[src/rtl/node_cloud_pkg.sv]
// Shared types and helpers for the node-side blocks of the node cloud.
// Holds the uplink arbiter state encoding and the node index width helper.
package node_cloud_pkg;

    localparam int DEFAULT_DATA_W = 8;

    typedef enum logic [1:0] {
        IDLE    = 2'd0,
        XFER    = 2'd1,
        RELEASE = 2'd2
    } arb_state_t;

    function automatic int node_id_w(input int num_nodes);
        return (num_nodes > 1) ? $clog2(num_nodes) : 1;
    endfunction

endpackage

[src/rtl/node_uplink_arbiter_rr_picker.sv]
// Combinational round-robin picker: first set request at or after rr_ptr,
// searched in circular order, returned both one-hot and as an index.
module rr_picker
    import node_cloud_pkg::*;
#(
    parameter  int NUM_NODES = 4,
    localparam int NODE_ID_W = node_id_w(NUM_NODES)
) (
    input  logic [NUM_NODES-1:0] req,
    input  logic [NODE_ID_W-1:0] rr_ptr,
    output logic [NUM_NODES-1:0] pick,
    output logic [NODE_ID_W-1:0] pick_idx
);

    logic [NUM_NODES-1:0] rotated;
    logic                 found;
    int                   offset;
    int                   pos;

    // Rotate so rr_ptr lands at bit 0; the lowest set bit is then the winner.
    always_comb begin
        rotated  = (req >> rr_ptr) | (req << (NUM_NODES - int'(rr_ptr)));
        found    = 1'b0;
        offset   = 0;
        pick     = '0;
        pick_idx = '0;
        for (int i = NUM_NODES - 1; i >= 0; i--) begin
            if (rotated[i]) begin
                found  = 1'b1;
                offset = i;
            end
        end
        pos = int'(rr_ptr) + offset;
        if (pos >= NUM_NODES) begin
            pos = pos - NUM_NODES;
        end
        if (found) begin
            pick_idx       = NODE_ID_W'(pos);
            pick[pick_idx] = 1'b1;
        end
    end

endmodule

[src/rtl/node_uplink_arbiter.sv]
// Round-robin arbiter sharing the 8-bit server uplink among the node array.
// A grant ends on the node's last beat, the burst cap, or an idle timeout.
module node_uplink_arbiter
    import node_cloud_pkg::*;
#(
    parameter  int NUM_NODES    = 4,
    parameter  int DATA_W       = DEFAULT_DATA_W,
    parameter  int MAX_BURST    = 16,
    parameter  int IDLE_TIMEOUT = 32,
    localparam int NODE_ID_W    = node_id_w(NUM_NODES)
) (
    input  logic                        clk,
    input  logic                        rst,
    input  logic [NUM_NODES-1:0]        node_valid,
    input  logic [NUM_NODES*DATA_W-1:0] node_data,
    input  logic [NUM_NODES-1:0]        node_last,
    output logic [NUM_NODES-1:0]        node_ready,
    output logic                        srv_valid,
    output logic [DATA_W-1:0]           srv_data,
    output logic                        srv_last,
    output logic [NODE_ID_W-1:0]        srv_src,
    input  logic                        srv_ready,
    output logic                        timeout_err
);

    localparam int BEAT_W = $clog2(MAX_BURST + 1);
    localparam int IDLE_W = $clog2(IDLE_TIMEOUT + 1);

    arb_state_t             state_q, state_d;
    logic [NUM_NODES-1:0]   grant_q, grant_d;
    logic [NODE_ID_W-1:0]   src_q, src_d;
    logic [NODE_ID_W-1:0]   rr_ptr_q, rr_ptr_d;
    logic [BEAT_W-1:0]      beat_cnt_q, beat_cnt_d;
    logic [IDLE_W-1:0]      idle_cnt_q, idle_cnt_d;
    logic                   timeout_err_q, timeout_err_d;

    logic [NUM_NODES-1:0]   pick_onehot;
    logic [NODE_ID_W-1:0]   pick_idx;
    logic                   cap_hit;
    logic                   handshake;

    rr_picker #(
        .NUM_NODES (NUM_NODES)
    ) u_rr_picker (
        .req      (node_valid),
        .rr_ptr   (rr_ptr_q),
        .pick     (pick_onehot),
        .pick_idx (pick_idx)
    );

    assign cap_hit     = (beat_cnt_q == BEAT_W'(MAX_BURST - 1));
    assign handshake   = srv_valid & srv_ready;
    assign srv_src     = src_q;
    assign timeout_err = timeout_err_q;

    // Forward path is steered by the registered grant and is silent outside XFER.
    always_comb begin
        srv_valid  = 1'b0;
        srv_data   = '0;
        srv_last   = 1'b0;
        node_ready = '0;
        if (state_q == XFER) begin
            for (int i = 0; i < NUM_NODES; i++) begin
                if (grant_q[i]) begin
                    srv_valid     = node_valid[i];
                    srv_data      = node_data[i*DATA_W +: DATA_W];
                    srv_last      = node_last[i] | cap_hit;
                    node_ready[i] = srv_ready;
                end
            end
        end
    end

    always_comb begin
        state_d       = state_q;
        grant_d       = grant_q;
        src_d         = src_q;
        rr_ptr_d      = rr_ptr_q;
        beat_cnt_d    = beat_cnt_q;
        idle_cnt_d    = idle_cnt_q;
        timeout_err_d = 1'b0;
        case (state_q)
            IDLE: begin
                if (|node_valid) begin
                    grant_d    = pick_onehot;
                    src_d      = pick_idx;
                    beat_cnt_d = '0;
                    idle_cnt_d = '0;
                    state_d    = XFER;
                end
            end
            XFER: begin
                if (handshake) begin
                    beat_cnt_d = beat_cnt_q + 1'b1;
                end
                // A stalled but valid byte is not idle time.
                if (srv_valid) begin
                    idle_cnt_d = '0;
                end else begin
                    idle_cnt_d = idle_cnt_q + 1'b1;
                end
                if (handshake && srv_last) begin
                    grant_d = '0;
                    state_d = RELEASE;
                end else if (!srv_valid && (idle_cnt_q == IDLE_W'(IDLE_TIMEOUT - 1))) begin
                    grant_d       = '0;
                    timeout_err_d = 1'b1;
                    state_d       = RELEASE;
                end
            end
            RELEASE: begin
                if (src_q == NODE_ID_W'(NUM_NODES - 1)) begin
                    rr_ptr_d = '0;
                end else begin
                    rr_ptr_d = src_q + 1'b1;
                end
                state_d = IDLE;
            end
            default: begin
                grant_d = '0;
                state_d = IDLE;
            end
        endcase
    end

    always_ff @(posedge clk or negedge rst) begin
        if (!rst) begin
            state_q       <= IDLE;
            grant_q       <= '0;
            src_q         <= '0;
            rr_ptr_q      <= '0;
            beat_cnt_q    <= '0;
            idle_cnt_q    <= '0;
            timeout_err_q <= 1'b0;
        end else begin
            state_q       <= state_d;
            grant_q       <= grant_d;
            src_q         <= src_d;
            rr_ptr_q      <= rr_ptr_d;
            beat_cnt_q    <= beat_cnt_d;
            idle_cnt_q    <= idle_cnt_d;
            timeout_err_q <= timeout_err_d;
        end
    end

endmodule

[config.mk]
export PLATFORM = ihp-sg13g2
export DESIGN_NAME = node_uplink_arbiter
export DESIGN_NICKNAME = d
export VERILOG_FILES = /design/src/rtl/node_cloud_pkg.sv /design/src/rtl/node_uplink_arbiter_rr_picker.sv /design/src/rtl/node_uplink_arbiter.sv
export SDC_FILE = /design/constraint.sdc
export NUM_CORES = 1
export LEC_CHECK = 0
export BUFFER_PORTS_ARGS = -buffer_cell sg13g2_buf_2
export CAP_MARGIN = 30
export CORE_ASPECT_RATIO = 0.8
export CORE_UTILIZATION = 51
export DETAILED_ROUTE_END_ITERATION = 10
export PLACE_DENSITY = 0.82
export SYNTH_ARGS = -nofsm -noshare
export SYNTH_HDL_FRONTEND = slang
export SYNTH_SLANG_ARGS = --single-unit
[constraint.sdc]
create_clock -name clk -period 1.6 [get_ports clk]
set_input_delay 0.32 -clock clk [delete_from_list [all_inputs] [get_ports clk]]
set_output_delay 0.32 -clock clk [all_outputs]
set_load 0.03 [all_outputs]
# Word-level counts from Yosys, hierarchy flattened
# Index checks and enable logic that the tools add are counted.
# totals
elab_cells	96
output_inout_bits	17
register_bits	22
# op_classes
reduce_logical	12
mux	51
order_cmp	3
n_shift	2
eq_ne	8
n_bitwise	7
add_sub_neg	6
# op_table
op	count
$mux 8	5
$shl 4x32->4	1
$mux 1	22
$mux 2	10
$mux 4	5
$mux 6	2
$pmux 4 s3	1
$pmux 6 s2	1
$mux 5	2
$pmux 5 s2	1
$add 6x1->6 const B	1
$eq 6x5->1 const B	1
$reduce_and 2->1	3
$reduce_and 3->1	2
$add 5x1->5 const B	1
$eq 5x4->1 const B	1
$eq 2x2->1 const B	2
$ne 2x2->1 const B	2
$or 1x1->1	4
$or 4x4->4	1
$pmux 2 s2	1
$reduce_or 4->1	1
$shr 4x2->4	1
$sub 3x2->4 const A	1
other kinds (15)	17

# Longest topological paths before layout
# Gate-level depths: netlist of run 1.
# logic_depth
word_depth	17
ltp_mapped	7
depth_no_buf	6

# By module
# From an unflattened synthesis of run 1, not the netlist that was laid out.
# hier_totals
hier_cells	217
area_unflattened_um2	3009.9
# by_module_without_submodules
mod	instances	cells_per_inst	area_per_inst_um2
node_uplink_arbiter	1	183	2701.5
rr_picker	1	34	308.4

# Worst setup path after synthesis of run 1
# OpenSTA, ideal clock, no wires.
# synth_path
kind	in2reg
startpoint	input port node_valid[0]
endpoint	register grant_q[3]
arrival_ns	1.175
required_ns	1.483
cell_stages	6
setup_slack_ns	0.308
path_cell_list	buf_2 > a221oi_1 > nor3_1 > a221oi_1 > or2_1 > a21o_1
# synth_between
elab_chain_cells	16
# synth_rtl
item	line_no	text
from (decl)	node_uplink_arbiter.sv:14	input logic [NUM_NODES-1:0] node_valid,
$shl 4x32->4 or $shr 4x2->4 (tied branches)	node_uplink_arbiter_rr_picker.sv:22	rotated = (req >> rr_ptr) | (req << (NUM_NODES - int'(rr_ptr)));
$or 4x4->4	node_uplink_arbiter_rr_picker.sv:22	
$mux 2 (4 in series)	node_uplink_arbiter_rr_picker.sv:28	if (rotated[i]) begin
$add 2x2->3	node_uplink_arbiter_rr_picker.sv:33	pos = int'(rr_ptr) + offset;
$ge 3x3->1 or $sub 2x1->2 (tied branches)	node_uplink_arbiter_rr_picker.sv:34, node_uplink_arbiter_rr_picker.sv:35	
$mux 2	node_uplink_arbiter_rr_picker.sv:34	if (pos >= NUM_NODES) begin
$lt 2x3->1 (not written as such) or $ge 2x1->1 (tied branches)	node_uplink_arbiter_rr_picker.sv:39	pick[pick_idx] = 1'b1;
$logic_and 1x1->1 (not written as such)	node_uplink_arbiter_rr_picker.sv:39	
$mux 1 (not written as such)	node_uplink_arbiter_rr_picker.sv:39	
$demux 1 s2	node_uplink_arbiter_rr_picker.sv:39	
$mux 4	node_uplink_arbiter_rr_picker.sv:37	if (found) begin
$mux 4	node_uplink_arbiter.sv:84	if (|node_valid) begin
$pmux 4 s3	node_uplink_arbiter.sv:82	case (state_q)
to (signal assigned)	node_uplink_arbiter.sv:137	grant_q <= grant_d;
to (decl)	node_uplink_arbiter.sv:30	logic [NUM_NODES-1:0] grant_q, grant_d;
# Parallel ways exist; a longest one is shown, timed or not. The select of a mux whose other input is x is not followed.
# A chain may end at the register's enable or synchronous reset.

# Final worst setup path of run 1
# layout_path
startpoint	register grant_q[2]
endpoint	output port srv_last
# layout_between
elab_chain_cells	3
# layout_rtl
item	line_no	text
$mux 1 (2 in series)	node_uplink_arbiter.sv:64	if (grant_q[i]) begin
$mux 1	node_uplink_arbiter.sv:62	if (state_q == XFER) begin
to (decl)	node_uplink_arbiter.sv:20	output logic srv_last,
# No other way between the ends.

==> metrics.txt, run 1 <==
status=completed; WL final=6000 um; Final Hold Fails=0; critical path launch point type=register; worst-skew pair later-pin latency=190 ps; Power Internal=1.53 mW; DR iter-0 viols=127; clk_skew=2.99 ps; HP Start=beat_cnt_q[4]; initial antenna violation count=0; sequential share of the synthesized area=39.2%; Synth Flop Type=dfrbpq_1; Slew @ Worst Pin=300 ps; ANT cells=0; Post-DRT Antenna Nets=0; drc violations=0; post-synthesis cell area=2750 um2; Seq cells post-synth=22; Rows=17; CTS root buf=buf_4; Worst EP required=1280 ps; WL/cell=22.0 um; Synth Net Count=241; period utilisation layout=91.3%; worst r2r src=grant_q[2]; area of the multi-input gates=1570 um2; vias per cell=5.74; largest cells by area after synthesis=dfrbpq_1 (39%), o21ai_1 (8.2%), nor2_1 (6.6%); global-route wire length before repair=10100 um; Post CTS Setup Buffer Count=0; CTS resizes=0; Synth Area per Inst=13.9 um2; Hold Path Depth=2; P&R area growth vs syn=24.7%; max-fanout violation count=0; Sequential Power Share=43.7%; Min-Delay Path Class=reg2reg; synthesized instance count=198; MaxCap Viol Count=0; critical path class=reg2out; number of global-route vias before repair=1662; number of buffers created by CTS=5; core area=5240 um2; Post-synth top cells=nor2_1 (25), o21ai_1 (25), dfrbpq_1 (22), a21oi_1 (16), nor2b_1 (13); fin crit period=1460 ps; Final Setup Violations=0; Synth cell types=27; clock sink count=22; Worst VDD drop=6.79 mV; Synth Warn #=1; Setup TNS=0 ps; Final Max Tran Viols=0; switching power=903 uW; r2r setup slk=150 ps; fin nets=315; GR Util Metal2=19.9%; die height=101 um; Comb power frac=46.6%; via count=1561; Longest Clk Path Bufs=2; Sequential Area=1080 um2; Yosys top cell area share=39.2%; GR Layer Usage Metal3=11.7%; Arr. time, crit path=1140 ps; RR Endpoint=grant_q[0]; Power Dens Cells=709 nW/um2; Tot GR Track Use=7.57%; PortBufs=59; total power=2.43 mW; Worst setup EP type=output pin; largest net degree at the start of global routing=9; Post-DP HPWL=4940 um; RSZ-0062 raised after global routing=no; H-tree levels=2; hold_buf cts=0; Net Sw Frac=37.1%; clock share of power=9.7%; I/O pin count=60; TritonRoute pass-1 iters=4; Metal4 global-route usage=0%; Min-Delay Endpoint=beat_cnt_q[4]; slew margin rel.=88.0%; placer congestion estimate=0.488; clock-pin slew on the worst setup and hold paths=40 ps; die area=11800 um2; CTS tree=built; CP Max Fanout=8; Max Freq=685 MHz; initial core utilization=52.5%; GRT busiest layer=Metal2; Leakage=129 nW; leading area contributor after synthesis=dfrbpq_1; Layout fillers=294; layout cell share with drive strength beyond 1=25.7%; number of cells on the worst reg-to-reg path=7; Congestion Overflow GR=0; Die X=117 um; tap cell count=0
critical path, cell delays in order, from the launching register on:
cell and delay [ps]:
dfrbpq_1 250, buf_1 180, nand2b_1 90, mux2_1 130
a21o_1 120, and2_1 80, buf_2 110
registers in the layout, summed over array words and instances (netlist names):
signal and count:
timeout_err 1, idle_cnt_q 6, srv_src 2, beat_cnt_q 5, state_q 2, grant_q 4, rr_ptr_q 2
how the worst max path moves through the flow:
stage	startpoint	endpoint
finish	grant_q[2]	srv_last
global route	grant_q[0]	srv_data[5]
CTS	grant_q[0]	srv_data[1]
detailed placement	node_valid[2]	grant_q[3]
global placement	node_valid[2]	grant_q[0]
floorplan	node_valid[0]	grant_q[3]
layout by cell type, fill, tap and decap left out, types with 4 or more instances in the layout:
cell | netlist | final
inv_1 | 7 | 9
nor2b_1 | 13 | 13
a21o_1 | 9 | 9
buf_1 | 7 | 13
a21oi_1 | 16 | 16
nand2_1 | 10 | 10
buf_4 | 0 | 5
or2_1 | 5 | 5
nand3_1 | 4 | 4
a221oi_1 | 12 | 12
nor2_1 | 25 | 25
mux2_1 | 4 | 4
nand2b_1 | 10 | 10
buf_2 | 1 | 62
o21ai_1 | 25 | 25
nor3_1 | 11 | 11
dfrbpq_1 | 22 | 22
and2_1 | 7 | 7
power by group through the flow:
stage	clock, mW	sequential (mW)	combinational [mW]
finish	0.236	1.06	1.13
global route	0.265	1.08	1.26
CTS	0.242	1.06	1.13
detailed placement	0	1.07	1.12
global placement	0	1.07	1.11
floorplan	0	1.06	0.790
stage by stage:
step | utilization (%) | worst slack [ps] | hold WS, ps | cells | area [um2]
after CTS | 65.4 | 112 | 306 | 272 | 3430
after floorplan | - | 308 | 271 | 198 | 2750
after global routing | 65.4 | 34.9 | 326 | 272 | 3430
final | 65.4 | 139 | 302 | 272 | 3430
after global placement | 63.8 | 231 | 285 | 265 | 3350
after detailed placement | 63.8 | 146 | 290 | 265 | 3350
cell type report:
cell class / instances / area share, %
multi-input cells: 161 / 45.9
flip-flops and latches: 22 / 31.4
clock inverters: 2 / 0.317
repair buffers: 75 / 19.1
clock buffers: 5 / 2.12
inverters: 7 / 1.11
layer usage:
| metal | up-vias | wire, um |
|---|---|---|
| Metal1 | 866 | - |
| Metal2 | 675 | 3340 |
| Metal3 | 20 | 2540 |
| Metal4 | 0 | 108 |
| Metal5 | - | 0 |
kinds of logic after synthesis:
group,synth area share (%)
AND/OR/NAND/NOR,29.2
XOR/XNOR,1.06
AO/OA/AOI/OAI,24.4
multiplexers,2.64
buffers and inverters,3.56
flip-flops,39.2
Power figures use the tool's default switching activity.
==> inputs of run 2 (changes only) <==
--- a/config.mk
+++ b/config.mk
@@ -5,7 +5,7 @@
 export SDC_FILE = /design/constraint.sdc
 export NUM_CORES = 1
 export LEC_CHECK = 0
-export BUFFER_PORTS_ARGS = -buffer_cell sg13g2_buf_2
+export BUFFER_PORTS_ARGS = -buffer_cell sg13g2_buf_4
 export CAP_MARGIN = 30
 export CORE_ASPECT_RATIO = 0.8
 export CORE_UTILIZATION = 51
==> run 2 against run 1 <==
Combinational power up 11%; maximum frequency down 3.4%; design area up 9.5%; worst hold slack worse by 4.0 ps; non-clock buffer count unchanged.
==> metrics.txt, run 2 (same netlist as run 1, synthesis figures left out) <==
Metal3 routed WL=2760 um (+8.5%); WL/cell=23.6 um (+7.0%); clock-pin slew on the worst setup and hold paths=50 ps (about the same); die area=11800 um2 (unchanged); Max Freq=661 MHz (-3.4%); Final Hold Fails=0 (unchanged); initial core utilization=52.5% (unchanged); commonest non-fill, non-tap cell in the layout=buf_4; critical path class=reg2out; GR Util Metal2=21.4% (+1.4 points); P&R area growth vs syn=36.5%; Post-Place Cells=265 (unchanged); CTS tree=built; Rows=17 (unchanged); slew margin rel.=88.2% (+0.15 points); MaxCap Viol Count=0 (unchanged); Comb power frac=49.0% (+2.4 points); Slew @ Worst Pin=296 ps (-3.65 ps); placer congestion estimate=0.481 (-1.3%); Post-Layout Cell Count=272 (unchanged); Longest Clk Path Bufs=2 (unchanged); CTS root buf=buf_4; Arr. time, crit path=1190 ps (+50 ps); GRT busiest layer=Metal2; global-route wire length before repair=10400 um (+3.1%); fin nets=315 (unchanged); via count=1607 (+2.9%); Min Hold Slack=298 ps (-3.97 ps); Tot GR Track Use=7.90% (+0.33 points); number of buffers created by CTS=5 (unchanged); critical path launch point type=register; Min-Delay Path Class=reg2reg; max-fanout violation count=0 (unchanged); vias per cell=5.91 (+2.9%); Sequential Power Share=41.6% (-2.1 points); I/O pin count=60 (unchanged); clock share of power=9.4% (-0.3 points); GR Layer Usage Metal3=11.8% (+0.12 points); Post CTS Setup Buffer Count=0 (unchanged); Die X=117 um (unchanged); ANT cells=0 (unchanged); Post-DRT Antenna Nets=0 (unchanged); clock sink count=22 (unchanged); Worst VDD drop=7.15 mV (+5.2%); Congestion Overflow GR=0 (unchanged); TritonRoute pass-1 iters=4 (unchanged); Leakage=119 nW (-7.6%); CTS resizes=0 (unchanged); Metal4 wire length=114 um (+5.6%); core area=5240 um2 (unchanged); initial antenna violation count=0 (unchanged); Final Max Tran Viols=0 (unchanged); number of global-route vias before repair=1672 (+0.60%); fin util=71.6% (+6.2 points); total power=2.54 mW (+4.6%); die height=101 um (unchanged); H-tree levels=2 (unchanged); drc violations=0 (unchanged); period utilisation layout=94.5% (+3.2 points); routed length on Metal2=3540 um (+5.9%); layout cell share with drive strength beyond 1=25.4% (-0.37 points); Post-DP HPWL=5350 um (+8.3%); RSZ-0062 raised after global routing=no; biggest regs=idle_cnt_q x6, beat_cnt_q x5, grant_q x4; most frequent cells in the layout=buf_4 (65), o21ai_1 (25), nor2_1 (25); Setup TNS=0 ps (unchanged); Worst setup EP type=output pin; WL final=6420 um (+7.0%); CP Max Fanout=8 (unchanged); switching power=929 uW (+3.0%); hold_buf cts=0 (unchanged); Worst EP required=1280 ps (about the same); Top reg by flops=idle_cnt_q; clk_skew=5.65 ps (+2.66 ps); number of flip-flops in the largest register=6 (unchanged); PortBufs=59 (unchanged); worst-skew pair later-pin latency=190 ps (about the same); fin crit period=1510 ps (+51.3 ps); status=completed; Metal4 global-route usage=0% (unchanged); Power Internal=1.61 mW (+5.5%); Final Setup Violations=0 (unchanged); Net Sw Frac=36.5% (-0.57 points); DR iter-0 viols=91 (-28%); tap cell count=0 (unchanged); Power Dens Cells=677 nW/um2 (-4.5%); largest net degree at the start of global routing=9 (unchanged)
==> run 2: path summary, 6_finish.rpt <==
kind                                    start       endpoint  slack [ps]  depth (start not counted)
worst max-delay path               grant_q[1]    srv_data[6]          90                          6
worst min-delay path            beat_cnt_q[3]  beat_cnt_q[3]         300                          1
worst max register to register     grant_q[1]     grant_q[3]         210                          6
worst min register to register  beat_cnt_q[3]  beat_cnt_q[3]         300                          1
max in group asynchronous                 rst    timeout_err         850                          3
min in group asynchronous                 rst  idle_cnt_q[4]         340                          1
==> run 2: power groups by stage <==
stage,clock [mW],combinational (mW),sequential [mW]
after floorplan,0,0.790,1.06
after global placement,0,1.23,1.06
after detailed placement,0,1.23,1.07
after CTS,0.245,1.24,1.06
after global routing,0.267,1.37,1.07
final,0.239,1.25,1.06
==> run 2: worst max-delay path: stages (launching register included) <==
cell	delay [ps]
dfrbpq_1	290
buf_1	200
a221oi_1	120
nor3_1	120
a21oi_1	60
nor2_1	80
buf_4	130
==> run 2: per-stage QoR <==
| stage | area [um2] | worst slack [ps] |
|---|---|---|
| 3_5_place_dp | 3670 | 166 |
| 5_1_grt | 3760 | 5.55 |
| 2_1_floorplan | 2750 | 308 |
| 4_1_cts | 3750 | 39.6 |
| 3_3_place_gp | 3670 | 187 |
| 6_report | 3760 | 88.2 |
==> run 2: cell type report <==
| type | count | area, um2 |
|---|---|---|
| multi-input combinational | 161 | 1570 |
| fill | 261 | 1490 |
| sequential | 22 | 1080 |
| timing repair buffer | 75 | 982 |
| clock buffer | 5 | 72.6 |
| inverter | 7 | 38.1 |
| clock inverter | 2 | 10.9 |
==> run 2: metal layers <==
metal	share of wire (%)	vias up
Metal2	55	724
Metal1	-	865
Metal3	43	18
Metal4	1.8	0
Metal5	0	-
==> inputs of run 3 (changes only) <==
--- a/config.mk
+++ b/config.mk
@@ -8,9 +8,10 @@
 export BUFFER_PORTS_ARGS = -buffer_cell sg13g2_buf_4
 export CAP_MARGIN = 30
 export CORE_ASPECT_RATIO = 0.8
-export CORE_UTILIZATION = 51
+export CORE_UTILIZATION = 50
+export CTS_BUF_LIST = sg13g2_buf_2 sg13g2_buf_4 sg13g2_buf_8
 export DETAILED_ROUTE_END_ITERATION = 10
-export PLACE_DENSITY = 0.82
+export PLACE_DENSITY = 0.8
 export SYNTH_ARGS = -nofsm -noshare
 export SYNTH_HDL_FRONTEND = slang
 export SYNTH_SLANG_ARGS = --single-unit
==> run 3 against run 2 <==
Clock power about the same; sequential power is essentially flat; critical path depth unchanged; worst hold slack improved by 2.2 ps.
==> metrics.txt, run 3 (same netlist as run 1, synthesis figures left out) <==
status=completed; pre-CTS WS=201 ps (+34.8 ps); Worst VDD drop=5.28 mV (-26%); CTS tree=built; worst r2r src=grant_q[3]; Post-Place Cell Area=3670 um2 (about the same); Setup TNS=0 ps (unchanged); Post-DRT Antenna Nets=0 (unchanged); Tot GR Track Use=7.45% (-0.44 points); TritonRoute pass-1 iters=4 (unchanged); clock-pin slew on the worst setup and hold paths=40 ps (about the same); layout cell share with drive strength beyond 1=25.9% (+0.54 points); WL final=6390 um (-0.39%); initial core utilization=51.8% (-0.61 points); ANT cells=0 (unchanged); largest net degree at the start of global routing=9 (unchanged); worst-skew pair later-pin latency=190 ps (about the same); max-fanout violation count=0 (unchanged); Post-DP HPWL=5390 um (+0.71%); number of buffers created by CTS=5 (unchanged); fin nets=317 (+0.63%); Final Setup Violations=0 (unchanged); Critical Path End=srv_valid; PortBufs=59 (unchanged); WL/cell=23.3 um (-1.1%); clock sink count=22 (unchanged); H-tree levels=2 (unchanged); Slew @ Worst Pin=321 ps (+24.6 ps); fin crit period=1490 ps (-18.8 ps); number of cells on the worst reg-to-reg path=7 (+1); CTS root buf=buf_4; Final Hold Fails=0 (unchanged); Leakage=123 nW (+2.9%); CP Max Fanout=7 (-1); RSZ-0062 raised after global routing=no; biggest regs=idle_cnt_q x6, beat_cnt_q x5, grant_q x4; critical path class=reg2out; r2r setup slk=210 ps (about the same); RR Endpoint=grant_q[0]; MaxCap Viol Count=0 (unchanged); period utilisation layout=93.3% (-1.2 points); tap cell count=0 (unchanged); core area=5310 um2 (+1.2%); Design Area, Final=3770 um2 (+0.34%); Die X=118 um (+0.70%); Max Freq=670 MHz (+1.3%); die area=12000 um2 (+1.4%); Final Max Tran Viols=0 (unchanged); via count=1594 (-0.81%); Power Dens Cells=676 nW/um2 (-0.21%); Longest Clk Path Bufs=2 (unchanged); drc violations=0 (unchanged); P&R area growth vs syn=37.0%; most frequent cells in the layout=buf_4 (64), o21ai_1 (25), nor2_1 (25); commonest non-fill, non-tap cell in the layout=buf_4; Worst setup EP type=output pin; critical path launch point type=register; Top reg by flops=idle_cnt_q; number of flip-flops in the largest register=6 (unchanged); placer congestion estimate=0.457 (-5.0%); Min-Delay Path Class=reg2reg; global-route wire length before repair=10200 um (-1.2%); Arr. time, crit path=1170 ps (-20 ps); initial antenna violation count=0 (unchanged); Layout fillers=264 (+1.1%); Worst EP required=1280 ps (about the same); slew margin rel.=87.2% (-0.98 points); I/O pin count=60 (unchanged); clk_skew=3.19 ps (-2.46 ps); crit path from=grant_q[3]; vias per cell=5.82 (-1.5%); Rows=17 (unchanged); Congestion Overflow GR=0 (unchanged); die height=101 um (+0.65%); final worst setup slack=107 ps (+18.8 ps); DR iter-0 viols=93 (+2.2%); number of global-route vias before repair=1648 (-1.4%)
[run 3: cell types whose count changed in the layout (fill, tap and decap cells not counted)]
| cell | before | now |
|---|---|---|
| buf_4 | 65 | 64 |
| buf_2 | 1 | 4 |
[run 3: how the worst min path moves through the flow]
stage	from	endpoint	cells after the start
4_1_cts	beat_cnt_q[4]	beat_cnt_q[4]	2
5_1_grt	beat_cnt_q[4]	beat_cnt_q[4]	2
2_1_floorplan	idle_cnt_q[4]	idle_cnt_q[4]	1
6_report	beat_cnt_q[4]	beat_cnt_q[4]	2
3_3_place_gp	idle_cnt_q[4]	idle_cnt_q[4]	1
3_5_place_dp	beat_cnt_q[4]	beat_cnt_q[4]	2
[run 3: through the flow]
step / utilization (%) / hold slack [ps] / total power, mW / instances
floorplan: - / 271 / 1.85 / 198
global placement: 69.2 / 285 / 2.30 / 266
detailed placement: 69.2 / 290 / 2.31 / 266
CTS: 70.8 / 302 / 2.54 / 273
global route: 71.0 / 317 / 2.71 / 274
finish: 71.0 / 300 / 2.55 / 274
[run 3: what timing repair did]
item	CTS	global route
hold buffers	0	0
gates resized for setup	0	2
setup buffers	0	1
endpoints found under the setup margin	0	6
[run 3: layout make-up]
class	count	area (um2)	area share (%)
inverter	7	38.1	1.01
sequential	22	1080	28.6
timing repair buffer	77	994	26.4
clock buffer	5	72.6	1.93
multi-input combinational	161	1570	41.8
clock inverter	2	10.9	0.289
[run 3: critical path, stage by stage, from the launching register on]
cell and delay [ps]:
dfrbpq_1 230, buf_1 150, nand2b_1 60, o21ai_1 120, or2_1 170, nor2_1 100
buf_4 140
[run 3: power breakdown]
group / switching (mW) / internal, mW
Combinational: 0.701 / 0.548
Sequential: 0.112 / 0.948
Clock: 0.119 / 0.119
Total: 0.932 / 1.61
[run 3: routing by layer]
layer	up-vias	track usage, %	wire (um)
Metal1	870	-	-
Metal2	695	18.8	3500
Metal3	29	11.9	2720
Metal4	0	0	170
Metal5	-	0	0
